**config.mk**
```make
export PLATFORM = ihp-sg13g2
export DESIGN_NAME = edge_count_divider
export DESIGN_NICKNAME = d
export VERILOG_FILES = /design/src/rtl/edge_div_pkg.sv /design/src/rtl/edge_sync_det.sv /design/src/rtl/edge_count_divider.sv
export SDC_FILE = /design/constraint.sdc
export NUM_CORES = 1
export LEC_CHECK = 0
export BUFFER_PORTS_ARGS = -buffer_cell sg13g2_buf_2
export CORE_MARGIN = 25
export CORE_UTILIZATION = 40
export DETAILED_ROUTE_END_ITERATION = 10
export PLACE_DENSITY = 0.63
export SLEW_MARGIN = 40
export SYNTH_ARGS = -nofsm -noshare
export SYNTH_HDL_FRONTEND = slang
export SYNTH_HIERARCHICAL = 1
export SYNTH_SLANG_ARGS = --single-unit
```
**constraint.sdc**
```tcl
create_clock -name clk -period 1.8 [get_ports clk]
set_clock_uncertainty 0.15 [all_clocks]
set_input_delay 0.09 -clock clk [delete_from_list [all_inputs] [get_ports clk]]
set_output_delay 0.09 -clock clk [all_outputs]
set_load 0.03 [all_outputs]
```
**src/rtl/edge_div_pkg.sv**
```systemverilog
// Shared definitions for the edge counting divider.
// Edge-select encodings, default depth and the edge-qualify helper.
package edge_div_pkg;

    localparam logic [1:0] EDGE_FALL = 2'b00;
    localparam logic [1:0] EDGE_RISE = 2'b01;
    localparam logic [1:0] EDGE_BOTH = 2'b10;
    localparam logic [1:0] EDGE_NONE = 2'b11;

    localparam int SYNC_STAGES_DEF = 2;

    // s: current level, h: level one cycle earlier
    function automatic logic edge_fn(
        input logic [1:0] sel,
        input logic       s,
        input logic       h
    );
        logic r;
        r = 1'b0;
        unique case (1'b1)
            sel == EDGE_FALL: r = ~s & h;
            sel == EDGE_RISE: r = s & ~h;
            sel == EDGE_BOTH: r = s ^ h;
            sel == EDGE_NONE: r = 1'b0;
        endcase
        return r;
    endfunction

endpackage

```
**src/rtl/edge_sync_det.sv**
```systemverilog
// Synchroniser, optional stability filter, priming and edge strobe.
// Ports: clk, rst_n, en_in (async), edge_sel[1:0] -> edge_stb.
// EDGE_COUNT_DIVIDER_GLITCH_FILT_EN adds a FILT_LEN-cycle filter.
module edge_sync_det
    import edge_div_pkg::*;
#(
    parameter int SYNC_STAGES = SYNC_STAGES_DEF,
    parameter int FILT_LEN    = 3
) (
    input  logic       clk,
    input  logic       rst_n,
    input  logic       en_in,
    input  logic [1:0] edge_sel,
    output logic       edge_stb
);

    if (SYNC_STAGES < 2 || SYNC_STAGES > 4) begin : g_bad_sync
        $error("SYNC_STAGES must be 2..4");
    end
    if (FILT_LEN < 1) begin : g_bad_filt
        $error("FILT_LEN must be >= 1");
    end

    logic [SYNC_STAGES-1:0] sync_q;
    logic                   s;
    logic                   lvl;
    logic                   hist_q;

    always_ff @(posedge clk or negedge rst_n) begin
        if (!rst_n) begin
            sync_q <= '0;
        end else begin
            sync_q <= {sync_q[SYNC_STAGES-2:0], en_in};
        end
    end

    assign s = sync_q[SYNC_STAGES-1];

`ifdef EDGE_COUNT_DIVIDER_GLITCH_FILT_EN
    localparam int FC_W    = $clog2(FILT_LEN + 1);
    // Window also covers the filter so a level held through
    // reset is not mistaken for an edge.
    localparam int PRIME_N = SYNC_STAGES + 1 + FILT_LEN;

    logic [FC_W-1:0] fcnt_q;
    logic            filt_q;

    // fcnt_q counts consecutive cycles s has differed from filt_q
    always_ff @(posedge clk or negedge rst_n) begin
        if (!rst_n) begin
            fcnt_q <= '0;
            filt_q <= 1'b0;
        end else if (s == filt_q) begin
            fcnt_q <= '0;
        end else if (fcnt_q == FC_W'(FILT_LEN - 1)) begin
            fcnt_q <= '0;
            filt_q <= s;
        end else begin
            fcnt_q <= fcnt_q + 1'b1;
        end
    end

    assign lvl = filt_q;
`else
    localparam int PRIME_N = SYNC_STAGES + 1;

    assign lvl = s;
`endif

    localparam int PC_W = $clog2(PRIME_N + 1);

    logic [PC_W-1:0] prime_q;
    logic            primed;

    assign primed = (prime_q == PC_W'(PRIME_N));

    always_ff @(posedge clk or negedge rst_n) begin
        if (!rst_n) begin
            prime_q <= '0;
        end else if (!primed) begin
            prime_q <= prime_q + 1'b1;
        end
    end

    // History keeps tracking during priming so the first
    // armed cycle compares against a settled level.
    always_ff @(posedge clk or negedge rst_n) begin
        if (!rst_n) begin
            hist_q <= 1'b0;
        end else begin
            hist_q <= lvl;
        end
    end

    assign edge_stb = primed & edge_fn(edge_sel, lvl, hist_q);

endmodule

```
**src/rtl/edge_count_divider.sv**
```systemverilog
// Counts selected en_in edges modulo div_n; pulse and toggle on wrap.
// Ports: clk, rst_n, en_in, edge_sel, div_n, clr -> div_pulse,
// div_level, cnt_out. Option: EDGE_COUNT_DIVIDER_GLITCH_FILT_EN.
module edge_count_divider
    import edge_div_pkg::*;
#(
    parameter int CNT_W       = 8,
    parameter int SYNC_STAGES = SYNC_STAGES_DEF,
    parameter int FILT_LEN    = 3
) (
    input  logic             clk,
    input  logic             rst_n,
    input  logic             en_in,
    input  logic [1:0]       edge_sel,
    input  logic [CNT_W-1:0] div_n,
    input  logic             clr,
    output logic             div_pulse,
    output logic             div_level,
    output logic [CNT_W-1:0] cnt_out
);

    logic edge_stb;
    logic at_top;

    edge_sync_det #(
        .SYNC_STAGES (SYNC_STAGES),
        .FILT_LEN    (FILT_LEN)
    ) u_det (
        .clk      (clk),
        .rst_n    (rst_n),
        .en_in    (en_in),
        .edge_sel (edge_sel),
        .edge_stb (edge_stb)
    );

    // >= so a lowered div_n wraps on the next edge
    assign at_top = (cnt_out >= div_n - CNT_W'(1));

    always_ff @(posedge clk or negedge rst_n) begin
        if (!rst_n) begin
            cnt_out   <= '0;
            div_pulse <= 1'b0;
            div_level <= 1'b0;
        end else if (clr) begin
            cnt_out   <= '0;
            div_pulse <= 1'b0;
        end else if (div_n == '0) begin
            cnt_out   <= '0;
            div_pulse <= 1'b0;
        end else if (edge_stb && at_top) begin
            cnt_out   <= '0;
            div_pulse <= 1'b1;
            div_level <= ~div_level;
        end else if (edge_stb) begin
            cnt_out   <= cnt_out + 1'b1;
            div_pulse <= 1'b0;
        end else begin
            div_pulse <= 1'b0;
        end
    end

endmodule

```
==> results of run 1 <==
[per-layer routing]
metal / wire [um] / part of all wire, % / global-route usage, %
Metal5: 0 / 0 / 0
Metal2: 1893 / 55 / 8.902
Metal4: 11 / 0.32 / 0
Metal3: 1528 / 44 / 5.951
[cells in the final DEF (no fill, tap or decap), drive strengths merged]
master,count
buf,34
dfrbpq,15
nor3,10
o21ai,9
nand2,9
nor2b,9
inv,8
a21oi,8
nor2,7
nand2b,6
nand3,6
a22oi,5
xor2,5
a21o,4
xnor2,3
a221oi,3
dlygate4sd3,3
and2,2
nand4,2
nor4,2
and3,2
nand3b,1
or2,1
[area by class of cell]
type / count / share of cell area, %
Sequential cell: 15 / 35.50
Clock inverter: 1 / 0.2629
Multi-Input combinational cell: 94 / 45.66
Clock buffer: 5 / 2.191
Inverter: 7 / 1.840
Timing Repair Buffer: 32 / 14.55
[per-stage QoR]
| step | setup slack, ps | hold WS, ps |
|---|---|---|
| floorplan | 342.1 | -27.77 |
| global placement | 156.4 | 30.92 |
| detailed placement | 142.4 | 31.80 |
| CTS | 323.1 | 51.00 |
| global route | 146.0 | 61.78 |
| finish | 306.1 | 48.99 |
[critical path, stage by stage]
cell,delay [ps]
buf_2,70
nor4_2,270
buf_1,170
nor2b_1,130
a221oi_1,100
o21ai_1,130
a21o_1,140
a21oi_2,130
nor3_1,130
[state kept, by name, indices dropped and copies added, names as in the netlist]
name           cells
div_pulse          1
u_det/hist_q       1
u_det/prime_q      2
div_level          1
cnt_out            8
u_det/sync_q       2
[power by group through the flow]
stage | sequential [uW] | clock [uW] | combinational (uW)
3_5_place_dp | 459 | 0 | 66.8
5_1_grt | 453 | 145 | 78.7
6_report | 453 | 127 | 71.1
3_3_place_gp | 459 | 0 | 65.3
4_1_cts | 453 | 130 | 70.7
2_1_floorplan | 461 | 0 | 33.9
[path summary, 6_finish.rpt]
check / start / endpoint / slack, ps / cells past startpoint
setup / recovery: div_n[0] / cnt_out[1]$_DFFE_PN0P_ / 310 / 9
hold / removal: u_det/sync_q[0]$_DFF_PN0_ / u_det/sync_q[1]$_DFF_PN0_ / 50 / 0
setup reg to reg: cnt_out[0]$_DFFE_PN0P_ / cnt_out[1]$_DFFE_PN0P_ / 320 / 7
hold reg to reg: u_det/sync_q[0]$_DFF_PN0_ / u_det/sync_q[1]$_DFF_PN0_ / 50 / 0
max in group asynchronous: rst_n / cnt_out[5]$_DFFE_PN0P_ / 750 / 4
min in group asynchronous: rst_n / cnt_out[7]$_DFFE_PN0P_ / 330 / 2
[kinds of logic (layout without fill, tap and decap cells)]
family	after synthesis	in the layout	synth area share [%]
and+or+nand+nor	57	57	30.02
AOI/OAI and AO/OA	29	29	17.77
DFF	15	15	42.37
buffers and inverters	9	45	3.138
xor gates and xnor gates	8	8	6.695
[Yosys cell counts (all sizes together)]
cell,number,area [um2]
nand3,6,54.43
nor2,7,50.80
xor2,5,72.58
nor4,2,32.66
o21ai,9,81.65
inv,7,38.10
a21o,4,50.80
and2,2,18.14
buf,2,16.33
a21oi,8,78.02
xnor2,3,43.55
nand4,2,21.77
a22oi,5,54.24
a221oi,3,43.55
nand2,9,65.32
nor3,10,90.72
dfrbpq,15,734.8
nor2b,9,85.28
or2,1,9.072
nand2b,6,54.43
nand3b,1,12.70
and3,2,25.40
==> flow_summary.toml, run 1 <==
[synthesis]
ys_seq_area_share_pct = 42.37
synth_cell_types = 27
syn_area_um2 = 1735
synth_warnings = 4
postSynthCellCount = 118
syn-num-nets = 132
ys_ff_latch = 15
syn_area_per_cell_um2 = 14.70

[floorplan]
start_util_pct = 41.35
core_um2 = 4195
num_rows = 17
nWellTaps = 0
die_h_um = 115.9
dieWidth_um = 115.9
die-area_um2 = 13420
ios = 24

[pwr]
p_int_uw = 535.7
power_frac_comb_pct = 10.9
leakagePower_uw = 0.1405
swShare_pct = 17.74
switchingPower_uw = 115.5
p_seq_share_pct = 69.6
p_clk_share_pct = 19.5
p_per_area_nw_per_um2 = 314.7
power_uw = 651.4
ir_worst_vdd_mv = 4.244

[clock_tree]
hold_buffers = 3
clk-insertion-delay-late_ps = 180
clk_path_buf_depth = 2
clock-root-buffer = "buf_2"
post_cts_resized = 0
cts_tree = "done"
path_clk_slew_ps = 50
cts_sinks = 15
cts_max_level = 2
numCtsBuffers = 5
cts_setup_buffers = 0

[worst_setup_path]
end_kind = "flip-flop"
setup.worst_path.class = "in2reg"
worstPathMaxFanout = 7
required_ps = 1690
startpoint_type = "input pin"
arrival_ps = 1380

[route]
viasPerCell = 5.955
drt-initial-drc-count = 43
wl_per_cell_um = 22.30
drtAntennaViolNets = 0
dr_total_vias = 917
wl_mm = 3.434
drc = 0
first_pass_iters = 4

[timing]
tns_ps = 0
finalCriticalPeriod_ps = 1494
hold_viol = 0
setup_viol = 0
drv_fanout = 0
slew_viol_final = 0
tightest_slew_ps = 313.8
clock.fmax_mhz = 669.4
period_share_pct = 82.99
slew_headroom_pct = 87.48
rsz0062_at_grt = "no"

[placed_design]
dpl_cell_area_um2 = 1970
port_buffers = 23
dpl.hpwl_mm = 2.829
gp_congestion = 0.5150
placed_cells = 145

[grt]
first_global_vias = 914
grt_pass1_wl_mm = 5.587
grt_max_degree = 9
antenna_found_initial = 0
grt_usage_pct = 3.632
overflow = 0

[finish]
fin_cells = 154
fin_area_um2 = 2070
antenna_cells = 0
fillers = 259
final_util_pct = 49.35
layout-drive-gt1-share_pct = 20.78
multi_input_area_um2 = 945.3
final_nets = 169
regArea_um2 = 734.8
area_growth_pct = 19.35

[outcome]
run_status = "complete, no violations"

[min_path]
hold_path_class = "reg2reg"

[flow_run]
drv_cap = 0
Note: power is estimated with default switching activity, not from simulation.
==> run 2: changes to the inputs <==
--- a/config.mk
+++ b/config.mk
@@ -5,11 +5,12 @@
 export SDC_FILE = /design/constraint.sdc
 export NUM_CORES = 1
 export LEC_CHECK = 0
+export ABC_AREA = 1
 export BUFFER_PORTS_ARGS = -buffer_cell sg13g2_buf_2
 export CORE_MARGIN = 25
 export CORE_UTILIZATION = 40
 export DETAILED_ROUTE_END_ITERATION = 10
-export PLACE_DENSITY = 0.63
+export PLACE_DENSITY = 0.65
 export SLEW_MARGIN = 40
 export SYNTH_ARGS = -nofsm -noshare
 export SYNTH_HDL_FRONTEND = slang
==> constraint.sdc (replaced) <==
create_clock -name clk -period 1.3 [get_ports clk]
set_clock_uncertainty 0.15 [all_clocks]
set_input_delay 0.065 -clock clk [delete_from_list [all_inputs] [get_ports clk]]
set_output_delay 0.065 -clock clk [all_outputs]
set_load 0.03 [all_outputs]
==> run 2 against run 1 <==
Against the previous run: sequential power grew 42%; sequential share of layout area shrank 4.8 points; via count grew 10%; design area grew 16%; global-route usage grew 0.17 points; critical path depth grew 5; hold slack lost 2.3 ps; combinational power grew 110%; wire length grew 8.2%; largest cell class unchanged.
==> flow_summary.toml, run 2 <==
[finish]
layout-drive-gt1-share_pct = 27.32
most-common-layout-cells = "nand2_1 (38), buf_1 (30), buf_2 (26), inv_1 (22)"
mostFrequentLayoutCell = "nand2_1"
top_regs = "cnt_out x8, u_det/prime_q x2, u_det/sync_q x2"
largest_reg_flops = 8
antenna_cells = 0
final_nets = 219
fin_cells = 205
final_util_pct = 56.48
regMostFlops = "cnt_out"
area_growth_pct = 34.52

[synthesis]
ys_ff_latch = 15
postSynthCellCount = 144
ys.flop_type = "dfrbpq_1"
synth_top_area_share_pct = 41.12
syn-num-nets = 158
ys_seq_area_share_pct = 41.12
yosysTopAreaCell = "dfrbpq_1"
syn_area_um2 = 1787
synth_cell_types = 16
yosysMostFrequentCell = "nand2_1"
netlist_top_cells_area = "dfrbpq_1 (41%), nand2_1 (20%), inv_1 (7.3%), nand3_1 (6.6%), xnor2_1 (4.9%)"
ys_top_cells_by_count = "nand2_1 (49), inv_1 (24), dfrbpq_1 (15)"
syn_area_per_cell_um2 = 12.41
synth_warnings = 4

[worst_setup_path]
arrival_ps = 1190
slowest_delay_ps = 160
required_ps = 1220
crit_chain = "buf_8, nor2_2, nand3_1, nor2_2, nand3_1, or2_1, nand2_2, nor2_2, nor2_2, buf_8, nand2_1, inv_1, nand3_1, nand2_1"
setup.worst_path.class = "in2reg"
end_kind = "flip-flop"
crit_slowest_cell = "or2_1"
crit_family = "simple AND/OR/NAND/NOR gates"
cpMostUsedCell = "nor2_2"
startpoint_type = "input pin"
crit_buf_inv = 3
worstPathMaxFanout = 6

[floorplan]
start_util_pct = 41.99
die_h_um = 116.8
die-area_um2 = 13650
nWellTaps = 0
ios = 24
dieWidth_um = 116.8
num_rows = 17
core_um2 = 4257

[min_path]
hold_path_class = "reg2reg"

[pwr]
p_per_area_nw_per_um2 = 409.7
power_uw = 984.9
p_clk_share_pct = 19.8
p_seq_share_pct = 65.1
power_frac_comb_pct = 15.1
ir_worst_vdd_mv = 4.749
swShare_pct = 20.10
leakagePower_uw = 0.1250
p_int_uw = 786.8
switchingPower_uw = 198.0

[route]
wl_mm = 3.716
viasPerCell = 4.927
wl_per_cell_um = 18.13
dr_total_vias = 1010
first_pass_iters = 4
drtAntennaViolNets = 0
drt-initial-drc-count = 29
drc = 0

[timing]
finalCriticalPeriod_ps = 1267
slew_viol_final = 0
setup_viol = 0
drv_fanout = 0
clock.fmax_mhz = 789.5
hold_viol = 0
slew_headroom_pct = 91.33
period_share_pct = 97.43
rsz0062_at_grt = "yes"
tightest_slew_ps = 217.5

[clock_tree]
clk_path_buf_depth = 2
path_clk_slew_ps = 60
cts_tree = "done"
cts_sinks = 15
numCtsBuffers = 5
clock-root-buffer = "buf_2"
clk-insertion-delay-late_ps = 180
cts_max_level = 2

[outcome]
run_status = "complete, no violations"

[grt]
grt_usage_pct = 3.801
overflow = 0
antenna_found_initial = 0
grt_max_degree = 9
grt_pass1_wl_mm = 5.853
first_global_vias = 1006

[flow_run]
drv_cap = 0

[placed_design]
port_buffers = 23
placed_cells = 189
dpl.hpwl_mm = 2.927
gp_congestion = 0.4801
-- run 2: routing by layer --
layer / share of wire, % / vias up / track usage [%] / wire length [um]
Metal5: 0 / - / 0 / 0
Metal4: 2.1 / 0 / 0.06768 / 79
Metal3: 41 / 16 / 5.698 / 1518
Metal2: 57 / 420 / 9.949 / 2118
Metal1: - / 574 / - / -
-- run 2: power groups by stage --
stage	combinational, uW	clock, uW	sequential [uW]
floorplan	55.2	0	661
global placement	122	0	649
detailed placement	126	0	649
CTS	130	200	640
global route	168	215	642
finish	149	195	641
-- run 2: path summary, 6_finish.rpt --
kind                                           start                         to  slack [ps]  depth (start not counted)
setup reg to reg              cnt_out[1]$_DFFE_PN0P_     cnt_out[3]$_DFFE_PN0P_          50                         13
min in group asynchronous                      rst_n     cnt_out[0]$_DFFE_PN0P_         340                          2
max in group asynchronous                      rst_n        div_pulse$_DFF_PN0_         370                          3
hold reg to reg            u_det/sync_q[0]$_DFF_PN0_  u_det/sync_q[1]$_DFF_PN0_          50                          0
setup / recovery                            div_n[0]     cnt_out[7]$_DFFE_PN0P_          30                         14
hold / removal             u_det/sync_q[0]$_DFF_PN0_  u_det/sync_q[1]$_DFF_PN0_          50                          0
-- run 2: final cells by class --
class	count	area (um2)
fillers	264	1853
clock inverters	1	5.443
clock buffers	6	52.62
multi-input cells	104	967.1
inverters	24	136.1
flip-flops and latches	15	738.5
repair buffers	55	504.4
-- run 2: through the flow --
stage                     hold WS, ps  worst slack (ps)  area [um2]  setup TNS [ps]
after detailed placement        8.114            -158.1        2156           -1077
after floorplan                -52.77            -22.94        1794          -137.5
final                           46.72             33.44        2404               0
after global routing            53.44            -88.35        2404          -549.1
after CTS                       36.11             10.06        2246               0
after global placement          5.999            -107.6        2156          -618.7
-- run 2: logic make-up (layout without fill, tap and decap cells) --
group	count (synthesis)	in the layout	synth area share (%)
AND/OR/NAND/NOR	87	87	39.09
buffers and inverters	25	86	8.122
flip-flops	15	15	41.12
XOR/XNOR	10	10	8.122
AO/OA/AOI/OAI	7	7	3.553
-- run 2: repair_timing --
| action | CTS | global route |
|---|---|---|
| setup endpoints to repair | 0 | 10 |
| endpoints found under the hold margin | 8 | 0 |
| gates resized for setup | 0 | 20 |
| setup buffers | 0 | 7 |
| hold buffers | 2 | 0 |
-- run 2: worst register-to-register path: stages (launching register included) --
cell      delay [ps]
dfrbpq_2         210
nor2_2            60
o21ai_1           50
a21oi_1           80
nand2_1           70
nand2_1           40
nand2_1           50
nand2_1           50
nand2_2           50
nand2_2           40
nand2_2           70
nand2_2           90
nand3_1          110
nand2_1           40
==> run 3: changes to the inputs <==
--- a/config.mk
+++ b/config.mk
@@ -11,6 +11,7 @@
 export CORE_UTILIZATION = 40
 export DETAILED_ROUTE_END_ITERATION = 10
 export PLACE_DENSITY = 0.65
+export RECOVER_POWER = 50
 export SLEW_MARGIN = 40
 export SYNTH_ARGS = -nofsm -noshare
 export SYNTH_HDL_FRONTEND = slang
==> run 3 against run 2 <==
Against the previous run: sequential share of layout area rose by 0.093 points; total power fell by 0.55%; sequential power barely moved; register-to-register slack barely moved.
==> flow_summary.toml, run 3 (synthesis results as in run 2) <==
[worst_setup_path]
crit_slowest_cell = "or2_1"
required_ps = 1220
worstReg2RegStart = "cnt_out[1]$_DFFE_PN0P_"
rr_worst_depth = 13
slowest_delay_ps = 160
rrSetupSlack_ps = 50
timing.critical_path.from = "div_n[0]"
crit_chain = "buf_8, nor2_2, nand3_1, nor2_2, nand3_1, or2_1, nand2_2, nor2_2, nor2_2, buf_8, nand2_1, inv_1, nand3_1, nand2_1"
setup.worst_path.class = "in2reg"
end_kind = "flip-flop"
startpoint_type = "input pin"
worstPathMaxFanout = 6
cpMostUsedCell = "nor2_2"
r2r-end = "cnt_out[3]$_DFFE_PN0P_"
arrival_ps = 1190
cp-endpoint = "cnt_out[7]$_DFFE_PN0P_"

[timing]
clock.fmax_mhz = 788.9
period_share_pct = 97.51
finalCriticalPeriod_ps = 1268
drv_fanout = 0
setup_ws_ps = 32.41
hold_viol = 0
slew_viol_final = 0
rsz0062_at_grt = "yes"
slew_headroom_pct = 91.41
tightest_slew_ps = 215.4
setup_viol = 0

[placed_design]
gp_congestion = 0.4801
dpl_cell_area_um2 = 2156
port_buffers = 23
dpl.hpwl_mm = 2.927
placed_cells = 189
post-place-ws_ps = -158.1

[grt]
overflow = 0
grt_pass1_wl_mm = 5.853
first_global_vias = 1006
grt_usage_pct = 3.801
antenna_found_initial = 0
grt_max_degree = 9

[finish]
most-common-layout-cells = "nand2_1 (38), buf_1 (34), inv_1 (22), buf_2 (22)"
mostFrequentLayoutCell = "nand2_1"
fin_area_um2 = 2397
antenna_cells = 0
top_regs = "cnt_out x8, u_det/prime_q x2, u_det/sync_q x2"
fillers = 263
area_growth_pct = 34.11
final_nets = 219
largest_reg_flops = 8
fin_cells = 205
layout-drive-gt1-share_pct = 25.37
regMostFlops = "cnt_out"

[floorplan]
ios = 24
die_h_um = 116.8
num_rows = 17
dieWidth_um = 116.8
die-area_um2 = 13650
nWellTaps = 0
core_um2 = 4257
start_util_pct = 41.99

[route]
first_pass_iters = 4
drt-metal2-wl_mm = 2.125
drt-initial-drc-count = 30
route.metal3.wl_mm = 1.510
drc = 0
viasPerCell = 4.971
dr_total_vias = 1019
wl_mm = 3.722
drtAntennaViolNets = 0
wl_metal4_um = 86
wl_per_cell_um = 18.16

[clock_tree]
clock-root-buffer = "buf_2"
numCtsBuffers = 5
cts_sinks = 15
clk-insertion-delay-late_ps = 180
cts_max_level = 2
cts_tree = "done"
clk_path_buf_depth = 2
path_clk_slew_ps = 60

[pwr]
p_clk_share_pct = 19.4
p_per_area_nw_per_um2 = 408.7
p_int_uw = 786.3
p_seq_share_pct = 65.5
power_uw = 979.5
leakagePower_uw = 0.1254
ir_worst_vdd_mv = 4.748
swShare_pct = 19.72
power_frac_comb_pct = 15.1
switchingPower_uw = 193.2

[flow_run]
drv_cap = 0

[min_path]
hold_path_class = "reg2reg"

[outcome]
run_status = "complete, no violations"
==> run 3: cell types whose count changed in the layout (fill, tap and decap cells not counted) <==
cell | previous run | this run
buf_1 | 30 | 34
buf_2 | 26 | 22
==> run 3: worst min path at each step <==
stage	end	start	cells after the start
floorplan	u_det/sync_q[0]$_DFF_PN0_	en_in	0
global placement	u_det/sync_q[0]$_DFF_PN0_	en_in	1
detailed placement	u_det/sync_q[0]$_DFF_PN0_	en_in	1
CTS	cnt_out[7]$_DFFE_PN0P_	clr	6
global route	u_det/sync_q[1]$_DFF_PN0_	u_det/sync_q[0]$_DFF_PN0_	0
finish	u_det/sync_q[1]$_DFF_PN0_	u_det/sync_q[0]$_DFF_PN0_	0
==> run 3: power by group through the flow <==
stage               Clock (uW)  Sequential [uW]  Combinational, uW
floorplan                    0              661               55.2
global placement             0              649                122
detailed placement           0              649                126
CTS                        200              640                130
global route               215              642                167
finish                     190              642                148
==> run 3: area by class of cell <==
| cell class | instances | area, um2 | area share [%] |
|---|---|---|---|
| multi-input combinational | 104 | 967.1 | 40.35 |
| clock buffer | 6 | 52.62 | 2.195 |
| sequential | 15 | 738.5 | 30.81 |
| inverter | 24 | 136.1 | 5.678 |
| clock inverter | 1 | 5.443 | 0.2271 |
| timing repair buffer | 55 | 497.1 | 20.74 |
==> run 3: critical path: cells and delay by family <==
kind | cells | cell delay (ps)
and+or+nand+nor | 11 | 930
buffers and inverters | 3 | 180
==> run 3: timing repair <==
item / 4_1_cts / 5_1_grt
hold buffers: 2 / 0
resized for setup: 0 / 20
hold endpoints to repair: 8 / 0
setup buffers: 0 / 7
setup endpoints to repair: 0 / 10
==> run 3: layer usage <==
metal	part of all wire, %	vias to the layer above	global-route usage [%]
Metal1	-	574	-
Metal4	2.3	0	0.06768
Metal5	0	-	0
Metal2	57	425	9.949
Metal3	41	20	5.698
==> run 3: through the flow <==
step / TNS [ps] / util (%) / hold WS (ps)
2_1_floorplan: -137.5 / - / -52.77
3_3_place_gp: -618.7 / 50.64 / 5.999
3_5_place_dp: -1077 / 50.64 / 8.114
4_1_cts: 0 / 52.77 / 36.11
5_1_grt: -549.1 / 56.31 / 53.44
6_report: 0 / 56.31 / 45.96
